### src/rtl/jedro_1_defines.sv
// jedro_1 shared definitions: bus widths, boot address and the
// fetch entry carried from the IFU prefetch buffer to decode.
package jedro_1_defines;

    localparam int unsigned DATA_WIDTH = 32;
    localparam int unsigned ADDR_WIDTH = 32;

    localparam logic [ADDR_WIDTH-1:0] BOOT_ADDR_DEFAULT = 32'h0000_0000;

    typedef struct packed {
        logic [ADDR_WIDTH-1:0] pc;
        logic [DATA_WIDTH-1:0] instr;
    } fetch_entry_t;

    function automatic logic [ADDR_WIDTH-1:0] word_align(
        input logic [ADDR_WIDTH-1:0] a
    );
        return {a[ADDR_WIDTH-1:2], 2'b00};
    endfunction

endpackage

### src/rtl/jedro_1_ifu_fifo.sv
// Prefetch FIFO of fetch entries; flush dominates push and pop.
// DEPTH must be a power of two so the pointers wrap naturally.
module jedro_1_ifu_fifo
    import jedro_1_defines::*;
#(
    parameter int unsigned DEPTH = 2,
    localparam int unsigned AW = $clog2(DEPTH)
) (
    input  logic         clk_i,
    input  logic         rstn_i,
    input  logic         flush_i,
    input  logic         push_i,
    input  fetch_entry_t data_i,
    input  logic         pop_i,
    output fetch_entry_t data_o,
    output logic [AW:0]  count_o,
    output logic         empty_o,
    output logic         full_o
);

    localparam logic [AW:0] DEPTH_C = DEPTH[AW:0];

    fetch_entry_t  mem_q [DEPTH];
    fetch_entry_t  mem_d [DEPTH];
    logic [AW-1:0] wr_ptr_q, wr_ptr_d;
    logic [AW-1:0] rd_ptr_q, rd_ptr_d;
    logic [AW:0]   count_q, count_d;
    logic          do_push, do_pop;

    assign empty_o = (count_q == '0);
    assign full_o  = (count_q == DEPTH_C);
    assign count_o = count_q;
    assign data_o  = mem_q[rd_ptr_q];
    assign do_pop  = pop_i & ~empty_o;
    assign do_push = push_i & (~full_o | do_pop);

    always_comb begin
        mem_d    = mem_q;
        wr_ptr_d = wr_ptr_q;
        rd_ptr_d = rd_ptr_q;
        count_d  = count_q;
        if (flush_i) begin
            wr_ptr_d = '0;
            rd_ptr_d = '0;
            count_d  = '0;
        end else begin
            if (do_push) begin
                mem_d[wr_ptr_q] = data_i;
                wr_ptr_d        = wr_ptr_q + AW'(1);
            end
            if (do_pop) begin
                rd_ptr_d = rd_ptr_q + AW'(1);
            end
            count_d = count_q
                    + {{AW{1'b0}}, do_push}
                    - {{AW{1'b0}}, do_pop};
        end
    end

    always_ff @(posedge clk_i or negedge rstn_i) begin
        if (!rstn_i) begin
            for (int unsigned i = 0; i < DEPTH; i++) begin
                mem_q[i] <= '0;
            end
            wr_ptr_q <= '0;
            rd_ptr_q <= '0;
            count_q  <= '0;
        end else begin
            mem_q    <= mem_d;
            wr_ptr_q <= wr_ptr_d;
            rd_ptr_q <= rd_ptr_d;
            count_q  <= count_d;
        end
    end

endmodule

### src/rtl/jedro_1_ifu.sv
// jedro_1 instruction fetch: drives the synchronous ROM, buffers words
// with their PCs and hands them to decode; redirects flush everything.
module jedro_1_ifu
    import jedro_1_defines::*;
#(
    parameter logic [ADDR_WIDTH-1:0] BOOT_ADDR  = BOOT_ADDR_DEFAULT,
    parameter int unsigned           FIFO_DEPTH = 2
) (
    input  logic        clk_i,
    input  logic        rstn_i,
    output logic [31:0] iram_addr_o,
    input  logic [31:0] iram_rdata_i,
    output logic [31:0] instr_o,
    output logic [31:0] addr_o,
    output logic        instr_valid_o,
    input  logic        dec_ready_i,
    input  logic [31:0] jmp_addr_i,
    input  logic        jmp_addr_valid_i,
    output logic        jmp_misaligned_o
);

    localparam int unsigned AW = $clog2(FIFO_DEPTH);
    localparam int unsigned CW = AW + 2;

    logic [31:0]   fetch_pc_q, fetch_pc_d;
    logic [31:0]   inflight_pc_q, inflight_pc_d;
    logic          inflight_q, inflight_d;
    logic          misaligned_q, misaligned_d;

    logic          pop, push, issue;
    logic [CW-1:0] credit;
    logic [AW:0]   fifo_count;
    logic          fifo_empty, fifo_full;
    fetch_entry_t  head, resp;

    assign resp   = '{pc: inflight_pc_q, instr: iram_rdata_i};
    assign pop    = instr_valid_o & dec_ready_i;
    assign push   = inflight_q & ~jmp_addr_valid_i;

    // Slots already claimed, counting the word still in the ROM pipe.
    assign credit = CW'(fifo_count) + CW'(inflight_q) - CW'(pop);
    assign issue  = ~jmp_addr_valid_i & (credit < CW'(FIFO_DEPTH));

    always_comb begin
        fetch_pc_d    = fetch_pc_q;
        inflight_d    = issue;
        inflight_pc_d = fetch_pc_q;
        misaligned_d  = jmp_addr_valid_i & (|jmp_addr_i[1:0]);
        if (jmp_addr_valid_i) begin
            fetch_pc_d = word_align(jmp_addr_i);
        end else if (issue) begin
            fetch_pc_d = fetch_pc_q + 32'd4;
        end
    end

    always_ff @(posedge clk_i or negedge rstn_i) begin
        if (!rstn_i) begin
            fetch_pc_q    <= BOOT_ADDR;
            inflight_pc_q <= '0;
            inflight_q    <= 1'b0;
            misaligned_q  <= 1'b0;
        end else begin
            fetch_pc_q    <= fetch_pc_d;
            inflight_pc_q <= inflight_pc_d;
            inflight_q    <= inflight_d;
            misaligned_q  <= misaligned_d;
        end
    end

    jedro_1_ifu_fifo #(
        .DEPTH (FIFO_DEPTH)
    ) u_fifo (
        .clk_i   (clk_i),
        .rstn_i  (rstn_i),
        .flush_i (jmp_addr_valid_i),
        .push_i  (push),
        .data_i  (resp),
        .pop_i   (pop),
        .data_o  (head),
        .count_o (fifo_count),
        .empty_o (fifo_empty),
        .full_o  (fifo_full)
    );

    assign iram_addr_o      = fetch_pc_q;
    assign instr_o          = head.instr;
    assign addr_o           = head.pc;
    assign instr_valid_o    = ~fifo_empty;
    assign jmp_misaligned_o = misaligned_q;

    a_no_overflow: assert property (
        @(posedge clk_i) disable iff (!rstn_i) !(push && fifo_full)
    );

endmodule
### config.mk
export PLATFORM = asap7
export DESIGN_NAME = jedro_1_ifu
export DESIGN_NICKNAME = d
export VERILOG_FILES = /design/src/rtl/jedro_1_defines.sv /design/src/rtl/jedro_1_ifu_fifo.sv /design/src/rtl/jedro_1_ifu.sv
export SDC_FILE = /design/constraint.sdc
export NUM_CORES = 1
export LEC_CHECK = 0
export BUFFER_PORTS_ARGS = -buffer_cell BUFx2_ASAP7_75t_R
export CORE_ASPECT_RATIO = 0.7
export CORE_MARGIN = 1
export CORE_UTILIZATION = 42
export CORNER = BC
export DETAILED_ROUTE_END_ITERATION = 12
export PLACE_DENSITY = 0.67
export SYNTH_ARGS = -nofsm -noshare
export SYNTH_HDL_FRONTEND = slang
export SYNTH_SLANG_ARGS = --single-unit
### constraint.sdc
# times in ps, capacitances in fF
create_clock -name clk_i -period 220 [get_ports clk_i]
set_clock_uncertainty 10 [all_clocks]
set_input_delay 44 -clock clk_i [delete_from_list [all_inputs] [get_ports clk_i]]
set_output_delay 44 -clock clk_i [all_outputs]
set_load 5 [all_outputs]
Word-level counts from Yosys, hierarchy flattened
Index checks and enable logic that the tools add are counted.
Widths: inputs -> output; s select.

word-level totals
  bits in registers = 198
  input port bits = 68
  output and inout port bits = 98
  logic and storage cells = 55

operators by class
  add/subtract/negate cells = 7
  order comparisons = 4
  equal/unequal tests = 1
  mux-type cells = 13
  bitwise logic cells = 12
  reductions and logical operators = 7

operator list
  cell                   number
  $mux 64                4
  $bwmux 128             1
  $demux 64 s1           1
  $mux 32                2
  $add 32x3->32 const B  1
  $and 1x1->1            6
  $reduce_bool 2->1      3
  $ge 2x2->1 const B     2
  $mux 1                 4
  $not 1->2              2
  $add 2x1->3            1
  $lt 3x2->1 const B     1
  $not 1->1              3
  $sub 3x1->3            1
  $add 1x1->1 const B    2
  $add 2x1->2            1
  $eq 2x2->1 const B     1
  $logic_not 2->1        1
  $lt 2x1->1 const B     1
  $mux 2                 1
  $reduce_and 2->1       1
  $reduce_or 2->1        1
  $sub 2x1->2            1
  $logic_and 1x1->1      1
  $or 1x1->1             1

Logic depth before layout (Yosys ltp)
Gate-level depths: netlist of the first run.

  depth after elaboration = 9
  depth in mapped cells = 8
  depth with buffers taken out = 4

Hierarchy
A second synthesis of the first run with hierarchy kept.

second synthesis, totals
  cells, all modules = 962
  area total of the unflattened synthesis = 142.767 sq um

modules (own cells, without submodules)
  module            times used  cells an instance  area each (sq um)  seq. area each (sq um)
  jedro_1_ifu_fifo  1           665                100.398            50.039
  jedro_1_ifu       1           297                42.369             23.503

Least setup slack after synthesis of the first run
No wires, ideal clock.

  kind = register to register
  start point = register fetch_pc_q[2], in the netlist iram_addr_o[2]
  end point = register fetch_pc_q[21], in the netlist iram_addr_o[21]
  setup time = 4.9 ps
  arrival = 214.9 ps
  required time = 205.1 ps
  slack = -9.8 ps
  cell stages (with the launch flop) = 9
  period minus slack after synthesis = 229.8 ps
  cell sequence = DFFASRHQNx1 BUFx6f OR5x1 BUFx6f OR4x1 BUFx6f BUFx12f OR5x1 AO31x2

between the ends
  longest elaborated chain between the ends = 3

RTL lines
  what                    line               RTL
  from (decl)             jedro_1_ifu.sv:25  logic [31:0] fetch_pc_q, fetch_pc_d;
  from (signal assigned)  jedro_1_ifu.sv:63  fetch_pc_q <= fetch_pc_d;
  $add 32x3->32           jedro_1_ifu.sv:52  fetch_pc_d = fetch_pc_q + 32'd4;
  $mux 32                 jedro_1_ifu.sv:51  end else if (issue) begin
  $mux 32                 jedro_1_ifu.sv:49  if (jmp_addr_valid_i) begin

Every way passes these cells. The select of a mux whose other input is x is not followed.
A chain may end at the register's enable or synchronous reset.

Worst setup path after layout of the first run
  start point = register u_fifo.rd_ptr_q
  end point = output port instr_o[8]

between the ends
  longest elaborated chain between the ends = 4

RTL lines
  what                                         line                    RTL
  from (decl)                                  jedro_1_ifu_fifo.sv:26  logic [AW-1:0] rd_ptr_q, rd_ptr_d;
  from (signal assigned)                       jedro_1_ifu_fifo.sv:71  rd_ptr_q <= rd_ptr_d;
  $not 1->2 (not written as such)              jedro_1_ifu_fifo.sv:33  assign data_o = mem_q[rd_ptr_q];
  $mux 64 (not written as such) (3 in series)  jedro_1_ifu_fifo.sv:33
  to (decl)                                    jedro_1_ifu.sv:13       output logic [31:0] instr_o,

Every way passes these cells. The select of a mux whose other input is x is not followed.

==> results of run 1 <==
==> logic make-up after synthesis <==
kind of cell / Yosys count / synth area share
buf+inv: 189 / 0.0793
xor+xnor: 3 / 0.00333
compound gates: 319 / 0.253
simple gates: 257 / 0.165
other cells: 2 / 0.000606
flops: 190 / 0.499
==> worst max-delay path: cells and delay by family, from the launching register on <==
family | cells | cell delay, ps
AO/OA/AOI/OAI | 1 | 16
buffers and inverters | 4 | 71
AND/OR/NAND/NOR | 1 | 10
flip-flops | 1 | 42
==> per-stage QoR <==
step	hold WS, ps	setup TNS, ps	util	total power, W	worst slack (ps)
final	3.66	-2115	0.571	0.00513	-40.2
after global routing	2.89	-2635	0.571	0.00527	-47.6
after CTS	1.03	-2190	0.560	0.00503	-39.0
after detailed placement	28.5	0	0.494	0.00342	9.22
after global placement	28.2	0	0.494	0.00340	9.09
after floorplan	17.1	-23.0	-	0.00306	-6.01
==> power by group <==
part,switching [W],internal [W],leakage (nW),total (W)
combinational,0.000924,0.000943,72.9,0.00187
sequential,0.000242,0.00160,22.8,0.00185
clock,0.000618,0.000796,6.88,0.00141
==> layout make-up <==
cell class	count	share of cell area
Tap cell	114	0.0171
Clock inverter	13	0.0159
Multi-Input combinational cell	579	0.326
Sequential cell	190	0.371
Clock buffer	19	0.0295
Timing Repair Buffer	343	0.172
Inverter	103	0.0237
Tie cell	194	0.0437
==> placed cells by master (no fill, tap or decap), types with 13 or more instances in the layout <==
cell type / n
DFFASRHQNx1: 190
TIEHIx1: 190
BUFx2: 189
OA21x2: 130
INVx1: 97
AOI21x1: 94
BUFx3: 70
BUFx6f: 69
OR3x1: 51
AO21x1: 43
NAND2x2: 42
AND3x1: 35
NAND2x1: 34
OR4x1: 27
BUFx16f: 19
AND2x2: 16
NOR2x1: 15
OA211x2: 13
==> flip-flops by register name (all words and copies together), names as in the netlist <==
| register | count |
|---|---|
| u_fifo.wr_ptr_q | 1 |
| u_fifo.rd_ptr_q | 1 |
| u_fifo.mem_q | 124 |
| u_fifo.count_o | 2 |
| jmp_misaligned_o | 1 |
| iram_addr_o | 30 |
| inflight_pc_q | 30 |
| inflight_q | 1 |
==> what timing repair did <==
action                     CTS  global route
setup endpoints to repair   70            86
hold endpoints to repair    83             0
resized for setup          141            88
cloned                       6             2
pin swaps                   17             0
hold buffers                99             0
setup buffers                9             5
==> metal layers <==
metal	vias up	share of wire	GRT usage	wire length (µm)
M1	4008	-	-	-
M2	6263	0.39	0.252	1360
M3	808	0.47	0.194	1650
M4	138	0.11	0.0277	378
M5	0	0.029	0.0238	100
M6	0	0	0	0
M7	-	0	0	0
==> worst max path at each step <==
stage / startpoint / end / slack, ps / cells after the start
6_report: u_fifo.rd_ptr_q / instr_o[8] / -40 / 6
5_1_grt: u_fifo.rd_ptr_q / instr_o[8] / -48 / 6
4_1_cts: u_fifo.rd_ptr_q / instr_o[27] / -39 / 5
3_5_place_dp: iram_addr_o[9] / iram_addr_o[13] / 9 / 5
3_3_place_gp: iram_addr_o[9] / iram_addr_o[13] / 9 / 5
2_1_floorplan: iram_addr_o[3] / iram_addr_o[21] / -6 / 8
==> metrics.md, run 1 <==
| Metric | Value |
|---|---|
| Worst-Margin Slew | `101 ps` |
| GPL Wtd Cong | `0.544` |
| Sequential share of the synthesized area | `0.499` |
| Post-Syn Instances | `960` |
| Vias/cell | `a little over 7` |
| CTS tree | `built` |
| Critical path fanouts, max | `7` |
| Async S/R FF share, synth | `1.00` |
| Hold Path Depth | `4` |
| Max Cap Viol | `0` |
| Chip Width | `24.2 µm` |
| 1st-iter DRT viols | `196` |
| Ys flop type | `DFFASRHQNx1` |
| 1st-pass router iterations | `4` |
| Post-DP HPWL | `2.31 mm` |
| Top Ports | `around 170` |
| Layout area overhead | `34.4%` |
| Final period utilization | `1.18` |
| Share of cells above drive strength 1 | `0.430` |
| CP peak stage delay | `42 ps` |
| Worst path arrival time | `206 ps` |
| GRT overflow | `0` |
| # diodes | `0` |
| Max Freq | `3840 MHz` |
| Reg2Reg Setup Slack | `2 ps` |
| Total CTS buffers | `17` |
| Status | `finished with violations` |
| Post-route setup slack | `-40.2 ps` |
| FF/Latch Area | `~72 µm²` |
| H-tree depth | `4` |
| IO buf count | `161` |
| Routed WL per cell | `2.24 µm` |
| CP startpoint kind | `flip-flop` |
| Root Buffer | `BUFx8` |
| R2r startpoint | `iram_addr_o[9]` |
| Row count | `57` |
| Lkg Pwr | `around 100 nW` |
| Routed via count | `11,217` |
| Detail Route Antenna Nets | `0` |
| CP dominant cell by count | `BUFx6f` |
| Register-to-Register Path Depth | `5` |
| GRT Resource Usage Total | `0.101` |
| CP endpoint kind | `output port` |
| FILL cells | `1,733` |
| Worst Hold End | `iram_addr_o[20]` |
| Layout Cells excl Fill | `1,555` |
| DRC viols | `0` |
| Cell taking the most area after synthesis | `DFFASRHQNx1` |
| First-pass GRT wire length | `between 5 and 6 mm` |
| CTS max path bufs | `2` |
| Final Cell Area | `194 µm²` |
| Top cell type's share of synthesized area | `0.499` |
| Worst Setup Path Type | `reg2out` |
| Later-pin clock latency in the skew report | `62 ps` |
| Synth warn | `1` |
| Synth area leaders | `DFFASRHQNx1 (50%), OA21x2 (9.2%), AOI21x1 (7.6%)` |
| RSZ-0062 raised after global routing | `true` |
| Slowest CP cell | `DFFASRHQNx1` |
| Clock-pin slew on the worst setup and hold paths | `approximately 12 ps` |
| Largest net degree at the start of global routing | `42` |
| Clock Sinks | `190` |
| Power per cell area | `around 26,000 mW/mm²` |
| Reg-to-Reg End | `iram_addr_o[13]` |
| Slew headroom | `0.684` |
| Die Y | `17.5 µm` |
| Placed cell area | `168 µm²` |
| Yosys reg bits | `190` |
| Setup violations, final | `between 60 and 70` |
| Netlist cell types | `38` |
| Cell-by-cell listing of the critical path | `BUFx6f, BUFx6f, BUFx12f, NAND2x1, OA21x2, BUFx3` |
| Post-Syn Area per Cell | `0.150 µm²` |
| Core Region | `340 µm²` |
| Initial Utilization | `0.425` |
| Synthesized cell area | `144 µm²` |
| Hold Crit Class | `in2reg` |
| Synth cell count leaders | `DFFASRHQNx1 (190), OA21x2 (130), INVx1 (103), AOI21x1 (94)` |
| Worst Path Required | `166 ps` |
| Area occupied by multi-input gates | `63.3 µm²` |
| Hold Startpoint | `jmp_addr_i[20]` |
| Vias in the first global route | `between 10,000 and 15,000` |
| Placed cells | `1,402` |
| Worst vdd ir | `~13,000 µV` |
| Routed WL | `3.48 mm` |
| Crit path time final | `260 ps` |
| Final Hold Viols | `0` |
| Most numerous cell in the Yosys netlist | `DFFASRHQNx1` |
| Slew Limit Fails | `0` |
| Net count, final | `1,496` |
| Die ar. | `423 µm²` |
| Failing checks | `setup timing` |
Note: power is estimated with default switching activity, not from simulation.
==> run 2: changes to the inputs <==
Settings changed: CORE_MARGIN 1 to 0.75.
Clock period 220 ps to 210 ps, I/O delays scaled along.
==> run 2 against run 1 <==
The flow still finishes with violations (setup timing). Critical endpoint is now instr_o[30]. Routed wire length is 1.7% higher. Worst setup slack worse by 3.9 ps. Highest routed layer unchanged. Power is 5.8% higher. Cell count is 3.0% higher. Sequential power is 4% higher. Sequential cell count stayed put. Non-clock buffer count is 48 higher. Sequential share of layout area is 0.94 points lower. Via count is 1.5% higher. Register-to-register slack worse by 12 ps. Cell area is 2.6% higher. Largest cell class unchanged. Clock-buffer cell count is 1 higher.
==> metrics.md, run 2 (synthesis gave the netlist of run 1 again) <==
| Metric | Value |
|---|---|
| Lkg Pwr | `approximately 110 nW` |
| # diodes | `0` |
| Critical path fanouts, max | `7` |
| Hold Startpoint | `jmp_addr_i[3]` |
| Worst Setup Path Type | `reg2out` |
| Net count, final | `1,544` |
| Post-route setup slack | `-44.1 ps` |
| Later-pin clock latency in the skew report | `~62 ps` |
| Commonest cells after routing, fill and taps aside | `DFFASRHQNx1 (190), TIEHIx1 (190), BUFx2 (178)` |
| H-tree depth | `4` |
| Setup violations, final | `a little over 70` |
| GPL Wtd Cong | `0.559` |
| Initial Utilization | `0.424` |
| Clock-pin slew on the worst setup and hold paths | `12 ps` |
| IO buf count | `around 160` |
| Reg2Reg Setup Slack | `-9 ps` |
| Crit path time final | `254 ps` |
| Place WS | `~6.5 ps` |
| Max Cap Viol | `0` |
| CP peak stage delay | `about 42 ps` |
| Worst-Margin Slew | `~100 ps` |
| Worst path arrival time | `202 ps` |
| Die Y | `17.0 µm` |
| Register-to-Register Path Depth | `6` |
| Post-layout utilization of the core | `0.584` |
| 1st-pass router iterations | `4` |
| Worst Path Required | `158 ps` |
| Gate power share | `0.378` |
| GRT Resource Usage Total | `0.108` |
| First-pass GRT wire length | `5.47 mm` |
| M2 Track Usage GR | `0.265` |
| Total CTS buffers | `17` |
| GRT overflow | `0` |
| Largest net degree at the start of global routing | `53` |
| FILL cells | `approximately 1,700` |
| Vias in the first global route | `10,475` |
| Final Hold Viols | `0` |
| Post-DP HPWL | `~2.3 mm` |
| Worst vdd ir | `9390 µV` |
| CTS max path bufs | `2` |
| Row count | `between 50 and 60` |
| Clock Sinks | `between 150 and 200` |
| Root Buffer | `BUFx8` |
| Switching Share | `0.340` |
| Final period utilization | `1.21` |
| Max Freq | `3940 MHz` |
| 1st-iter DRT viols | `225` |
| Placed cells | `1,421` |
| CTS tree | `built` |
| Routed via count | `between 10,000 and 15,000` |
| CP startpoint kind | `flip-flop` |
| Power per cell area | `approximately 27,000 mW/mm²` |
| M3 WL | `~1.7 mm` |
| Slowest CP cell | `DFFASRHQNx1` |
| Status | `finished with violations` |
| Hold Crit Class | `in2reg` |
| M4 Wirelength | `around 390 µm` |
| Cell-by-cell listing of the critical path | `BUFx6f, BUFx6f, BUFx12f, NAND2x1, OA21x2, BUFx3` |
| Clock power frac | `0.266` |
| RSZ-0062 raised after global routing | `true` |
| Hold slack final | `2.67 ps` |
| Core Region | `approximately 340 µm²` |
| Top Ports | `166` |
| Share of cells above drive strength 1 | `0.457` |
| Busiest grt layer | `M2` |
| Chip Width | `23.7 µm` |
| Routed WL per cell | `around 2.2 µm` |
| M4 global-route usage | `0.0359` |
| Failing checks | `setup timing` |
| DRC viols | `0` |
| NetSw | `0.00184 W` |
| Sequential power share | `0.356` |
| Die ar. | `402 µm²` |
| Routed WL | `3.54 mm` |
| M3 Track Usage GR | `0.207` |
| Wire length on M2 | `1.39 mm` |
| Reg-to-Reg End | `iram_addr_o[18]` |
| CP dominant cell by count | `BUFx6f` |
| Layout area overhead | `37.9%` |
| CP endpoint kind | `output port` |
| Layout Cells excl Fill | `1,601` |
| Slew headroom | `0.689` |
| Detail Route Antenna Nets | `0` |
| Biggest register | `u_fifo.mem_q` |
| Slew Limit Fails | `0` |
| Worst setup path endpoint | `instr_o[30]` |
| Max FFs per register | `124` |
| Vias/cell | `7.11` |
| Pint | `0.00358 W` |
| Worst Setup SP | `u_fifo.rd_ptr_q` |
| R2r startpoint | `iram_addr_o[3]` |
==> run 2: changes by cell type in the layout (fill, tap and decap cells not counted), moves of 3 or more <==
cell          change
BUFx3            +30
BUFx2            -11
BUFx12f           +8
INVx2             +9
BUFx16f           -3
INVx1             -9
CKINVDCx5p33      -4
BUFx6f            +6
BUFx4f           +17
==> run 2: critical path, delay by kind of cell, from the launching register on <==
kind / cells / cell delay [ps]
simple gates: 1 / 12
compound gates: 1 / 17
buf+inv: 4 / 65
flops: 1 / 42
==> run 2: per-stage QoR <==
stage | instance area (µm²) | total power [W] | TNS (ps)
floorplan | 153 | 0.00321 | -142
global placement | 170 | 0.00358 | 0
detailed placement | 170 | 0.00360 | 0
CTS | 194 | 0.00534 | -2564
global route | 199 | 0.00559 | -3134
finish | 199 | 0.00543 | -2543
==> run 2: worst min-delay path by stage <==
stage                     slack, ps           endpoint  cells past startpoint
after global placement           28   u_fifo.mem_q[43]                      1
after detailed placement         28   u_fifo.mem_q[35]                      1
final                             3     iram_addr_o[3]                      3
after floorplan                  15  inflight_pc_q[10]                      0
after global routing            0.8     iram_addr_o[6]                      4
after CTS                         1     iram_addr_o[3]                      3
==> run 2: metal layers <==
metal / part of all wire / vias to the layer above
M1: - / 4102
M3: 0.47 / 766
M4: 0.11 / 122
M6: 0 / 0
M2: 0.39 / 6390
M7: 0 / -
M5: 0.028 / 0
==> run 2: power by group through the flow <==
stage | logic [W] | clock network (W) | registers (W)
finish | 0.00205 | 0.00144 | 0.00193
global route | 0.00214 | 0.00150 | 0.00195
CTS | 0.00197 | 0.00146 | 0.00191
detailed placement | 0.00167 | 0 | 0.00193
global placement | 0.00166 | 0 | 0.00193
floorplan | 0.00129 | 0 | 0.00191
==> run 2: layout make-up <==
| cell class | count | area, µm² | share of cell area |
|---|---|---|---|
| clock buffer | 20 | 5.95 | 0.0299 |
| clock inverter | 10 | 1.37 | 0.00689 |
| inverter | 103 | 4.72 | 0.0237 |
| multi-input combinational | 579 | 63.6 | 0.319 |
| sequential | 190 | 72.0 | 0.362 |
| tap | 114 | 3.32 | 0.0167 |
| tie | 194 | 8.49 | 0.0426 |
| timing repair buffer | 391 | 39.6 | 0.199 |
==> run 2: repair_timing <==
item	4_1_cts	5_1_grt
hold endpoints to repair	97	0
pin swaps	17	32
gates resized for setup	214	86
cloned	9	3
hold buffers	101	0
setup buffers	21	17
endpoints found under the setup margin	86	155
==> run 3: changes to the inputs <==
Settings changed: RECOVER_POWER from default to 25, REMOVE_ABC_BUFFERS from default to 1.
==> run 3 against run 2 <==
The run still ends with setup timing unresolved. Clock-buffer cell count stayed put. Utilization is 1.2 points lower. Worst setup slack worse by 1.4 ps. Non-clock buffer count is 5 lower. Critical path depth shrank 1. Via count shrank 0.82%. Maximum frequency is 0.54% lower. Routed wire length rose by 0.45%. Cell area decreased by 2.0%. Global-route usage barely moved.
==> metrics.md, run 3 (synthesis gave the netlist of run 1 again) <==
| Metric | Value |
|---|---|
| Status | `finished with violations` |
| Failing checks | `setup timing` |
| Detail Route Antenna Nets | `0` |
| Vias in the first global route | `between 10,000 and 15,000` |
| Worst Setup SP | `u_fifo.rd_ptr_q` |
| Post-route setup slack | `-45.5 ps` |
| Top Ports | `166` |
| Max Cap Viol | `0` |
| Clock Sinks | `190` |
| DRC viols | `0` |
| GPL Wtd Cong | `between 0.5 and 0.6` |
| Power per cell area | `27,300 mW/mm²` |
| H-tree depth | `4` |
| Lkg Pwr | `104 nW` |
| Setup violations, final | `72` |
| Cell-by-cell listing of the critical path | `BUFx6f, BUFx4f, NAND2x1, OA21x2, BUFx4f` |
| Crit path time final | `255 ps` |
| Worst Setup Path Type | `reg2out` |
| Biggest register | `u_fifo.mem_q` |
| Layout area overhead | `35.1%` |
| CP endpoint kind | `output port` |
| Setup TNS | `-2532 ps` |
| Final period utilization | `1.22` |
| First-pass GRT wire length | `5.45 mm` |
| Max Freq | `a little under 4000 MHz` |
| Worst-Margin Slew | `133 ps` |
| Later-pin clock latency in the skew report | `between 60 and 70 ps` |
| IO buf count | `161` |
| Routed WL per cell | `between 2 and 2.5 µm` |
| Slew headroom | `0.586` |
| Worst Path Required | `158 ps` |
| CP peak stage delay | `45 ps` |
| Critical path fanouts, max | `11` |
| Commonest cells after routing, fill and taps aside | `DFFASRHQNx1 (190), TIEHIx1 (190), BUFx2 (188)` |
| Net count, final | `1,539` |
| CTS tree | `built` |
| 1st-pass router iterations | `4` |
| Share of cells above drive strength 1 | `0.434` |
| Hold slack final | `1.27 ps` |
| GRT Resource Usage Total | `0.108` |
| CTS max path bufs | `2` |
| Worst vdd ir | `9310 µV` |
| Die ar. | `402 µm²` |
| CP startpoint kind | `flip-flop` |
| GRT overflow | `0` |
| # diodes | `0` |
| Vias/cell | `7.06` |
| Worst path arrival time | `203 ps` |
| Row count | `57` |
| Final Hold Viols | `0` |
| Hold Startpoint | `jmp_addr_i[3]` |
| Clock-pin slew on the worst setup and hold paths | `13 ps` |
| RSZ-0062 raised after global routing | `true` |
| Initial Utilization | `0.424` |
| Crit path buf inv count | `3` |
| Reg2Reg Setup Slack | `-5 ps` |
| Routed via count | `11,287` |
| Max FFs per register | `between 100 and 150` |
| Slew Limit Fails | `0` |
| CP dominant cell by count | `BUFx4f` |
| Largest net degree at the start of global routing | `40` |
| R2r startpoint | `iram_addr_o[9]` |
| Hold Crit Class | `in2reg` |
| CP top delay family | `buffers and inverters` |
| Routed WL | `3.56 mm` |
| 1st-iter DRT viols | `between 200 and 250` |
| Core Region | `about 340 µm²` |
| Total CTS buffers | `17` |
| Slowest CP cell | `DFFASRHQNx1` |
| Root Buffer | `BUFx8` |
| Post-DP HPWL | `around 2.4 mm` |
| Chip Width | `23.7 µm` |
| Die Y | `17.0 µm` |
==> run 3: metal layers <==
metal	GRT usage	part of all wire	wire length (µm)
M6	0	0	0
M5	0.0172	0.022	77
M7	0	0	0
M3	0.208	0.47	1670
M2	0.270	0.38	1370
M4	0.0355	0.12	440
==> run 3: worst min-delay path, stage by stage <==
cell     delay [ps]
BUFx2            10
BUFx2            12
OA211x2          21
==> run 3: path summary, 6_finish.rpt <==
kind	endpoint	cells past startpoint
worst max-delay path	addr_o[20]	5
worst min-delay path	iram_addr_o[3]	3
worst max register to register	iram_addr_o[31]	6
worst min register to register	u_fifo.mem_q[46]	1
max in group asynchronous	u_fifo.mem_q[92]	4
min in group asynchronous	u_fifo.mem_q[54]	3
==> run 3: layout make-up <==
| type | instances | area (µm²) |
|---|---|---|
| fill | 1734 | 146 |
| sequential | 190 | 72.0 |
| multi-input combinational | 579 | 62.0 |
| timing repair buffer | 386 | 36.9 |
| tie | 194 | 8.49 |
| clock buffer | 20 | 5.79 |
| inverter | 103 | 4.72 |
| tap | 114 | 3.32 |
| clock inverter | 12 | 1.82 |
==> run 3: metrics by stage <==
step / util / setup slack (ps) / power [W] / instance area (µm²) / instances
5_1_grt: 0.573 / -50.2 / 0.00548 / 195 / 1598
6_report: 0.573 / -45.5 / 0.00533 / 195 / 1598
4_1_cts: 0.558 / -43.6 / 0.00524 / 190 / 1570
2_1_floorplan: - / -499 / 0.00320 / 146 / 1066
3_5_place_dp: 0.497 / 3.62 / 0.00359 / 169 / 1415
3_3_place_gp: 0.497 / 4.71 / 0.00358 / 169 / 1415
==> run 3: report_power, final <==
part	total, W	leakage (nW)	internal (W)	switching [W]
sequential	0.00191	22.8	0.00168	0.000231
combinational	0.00197	74.1	0.000991	0.000979
clock	0.00145	6.73	0.000829	0.000620
==> run 3: repair_timing <==
item,in CTS,in global routing
pin swaps,1,32
hold endpoints to repair,99,1
gates cloned,3,5
resized for setup,153,81
setup buffers,22,23
hold buffers,98,1
endpoints found under the setup margin,84,142
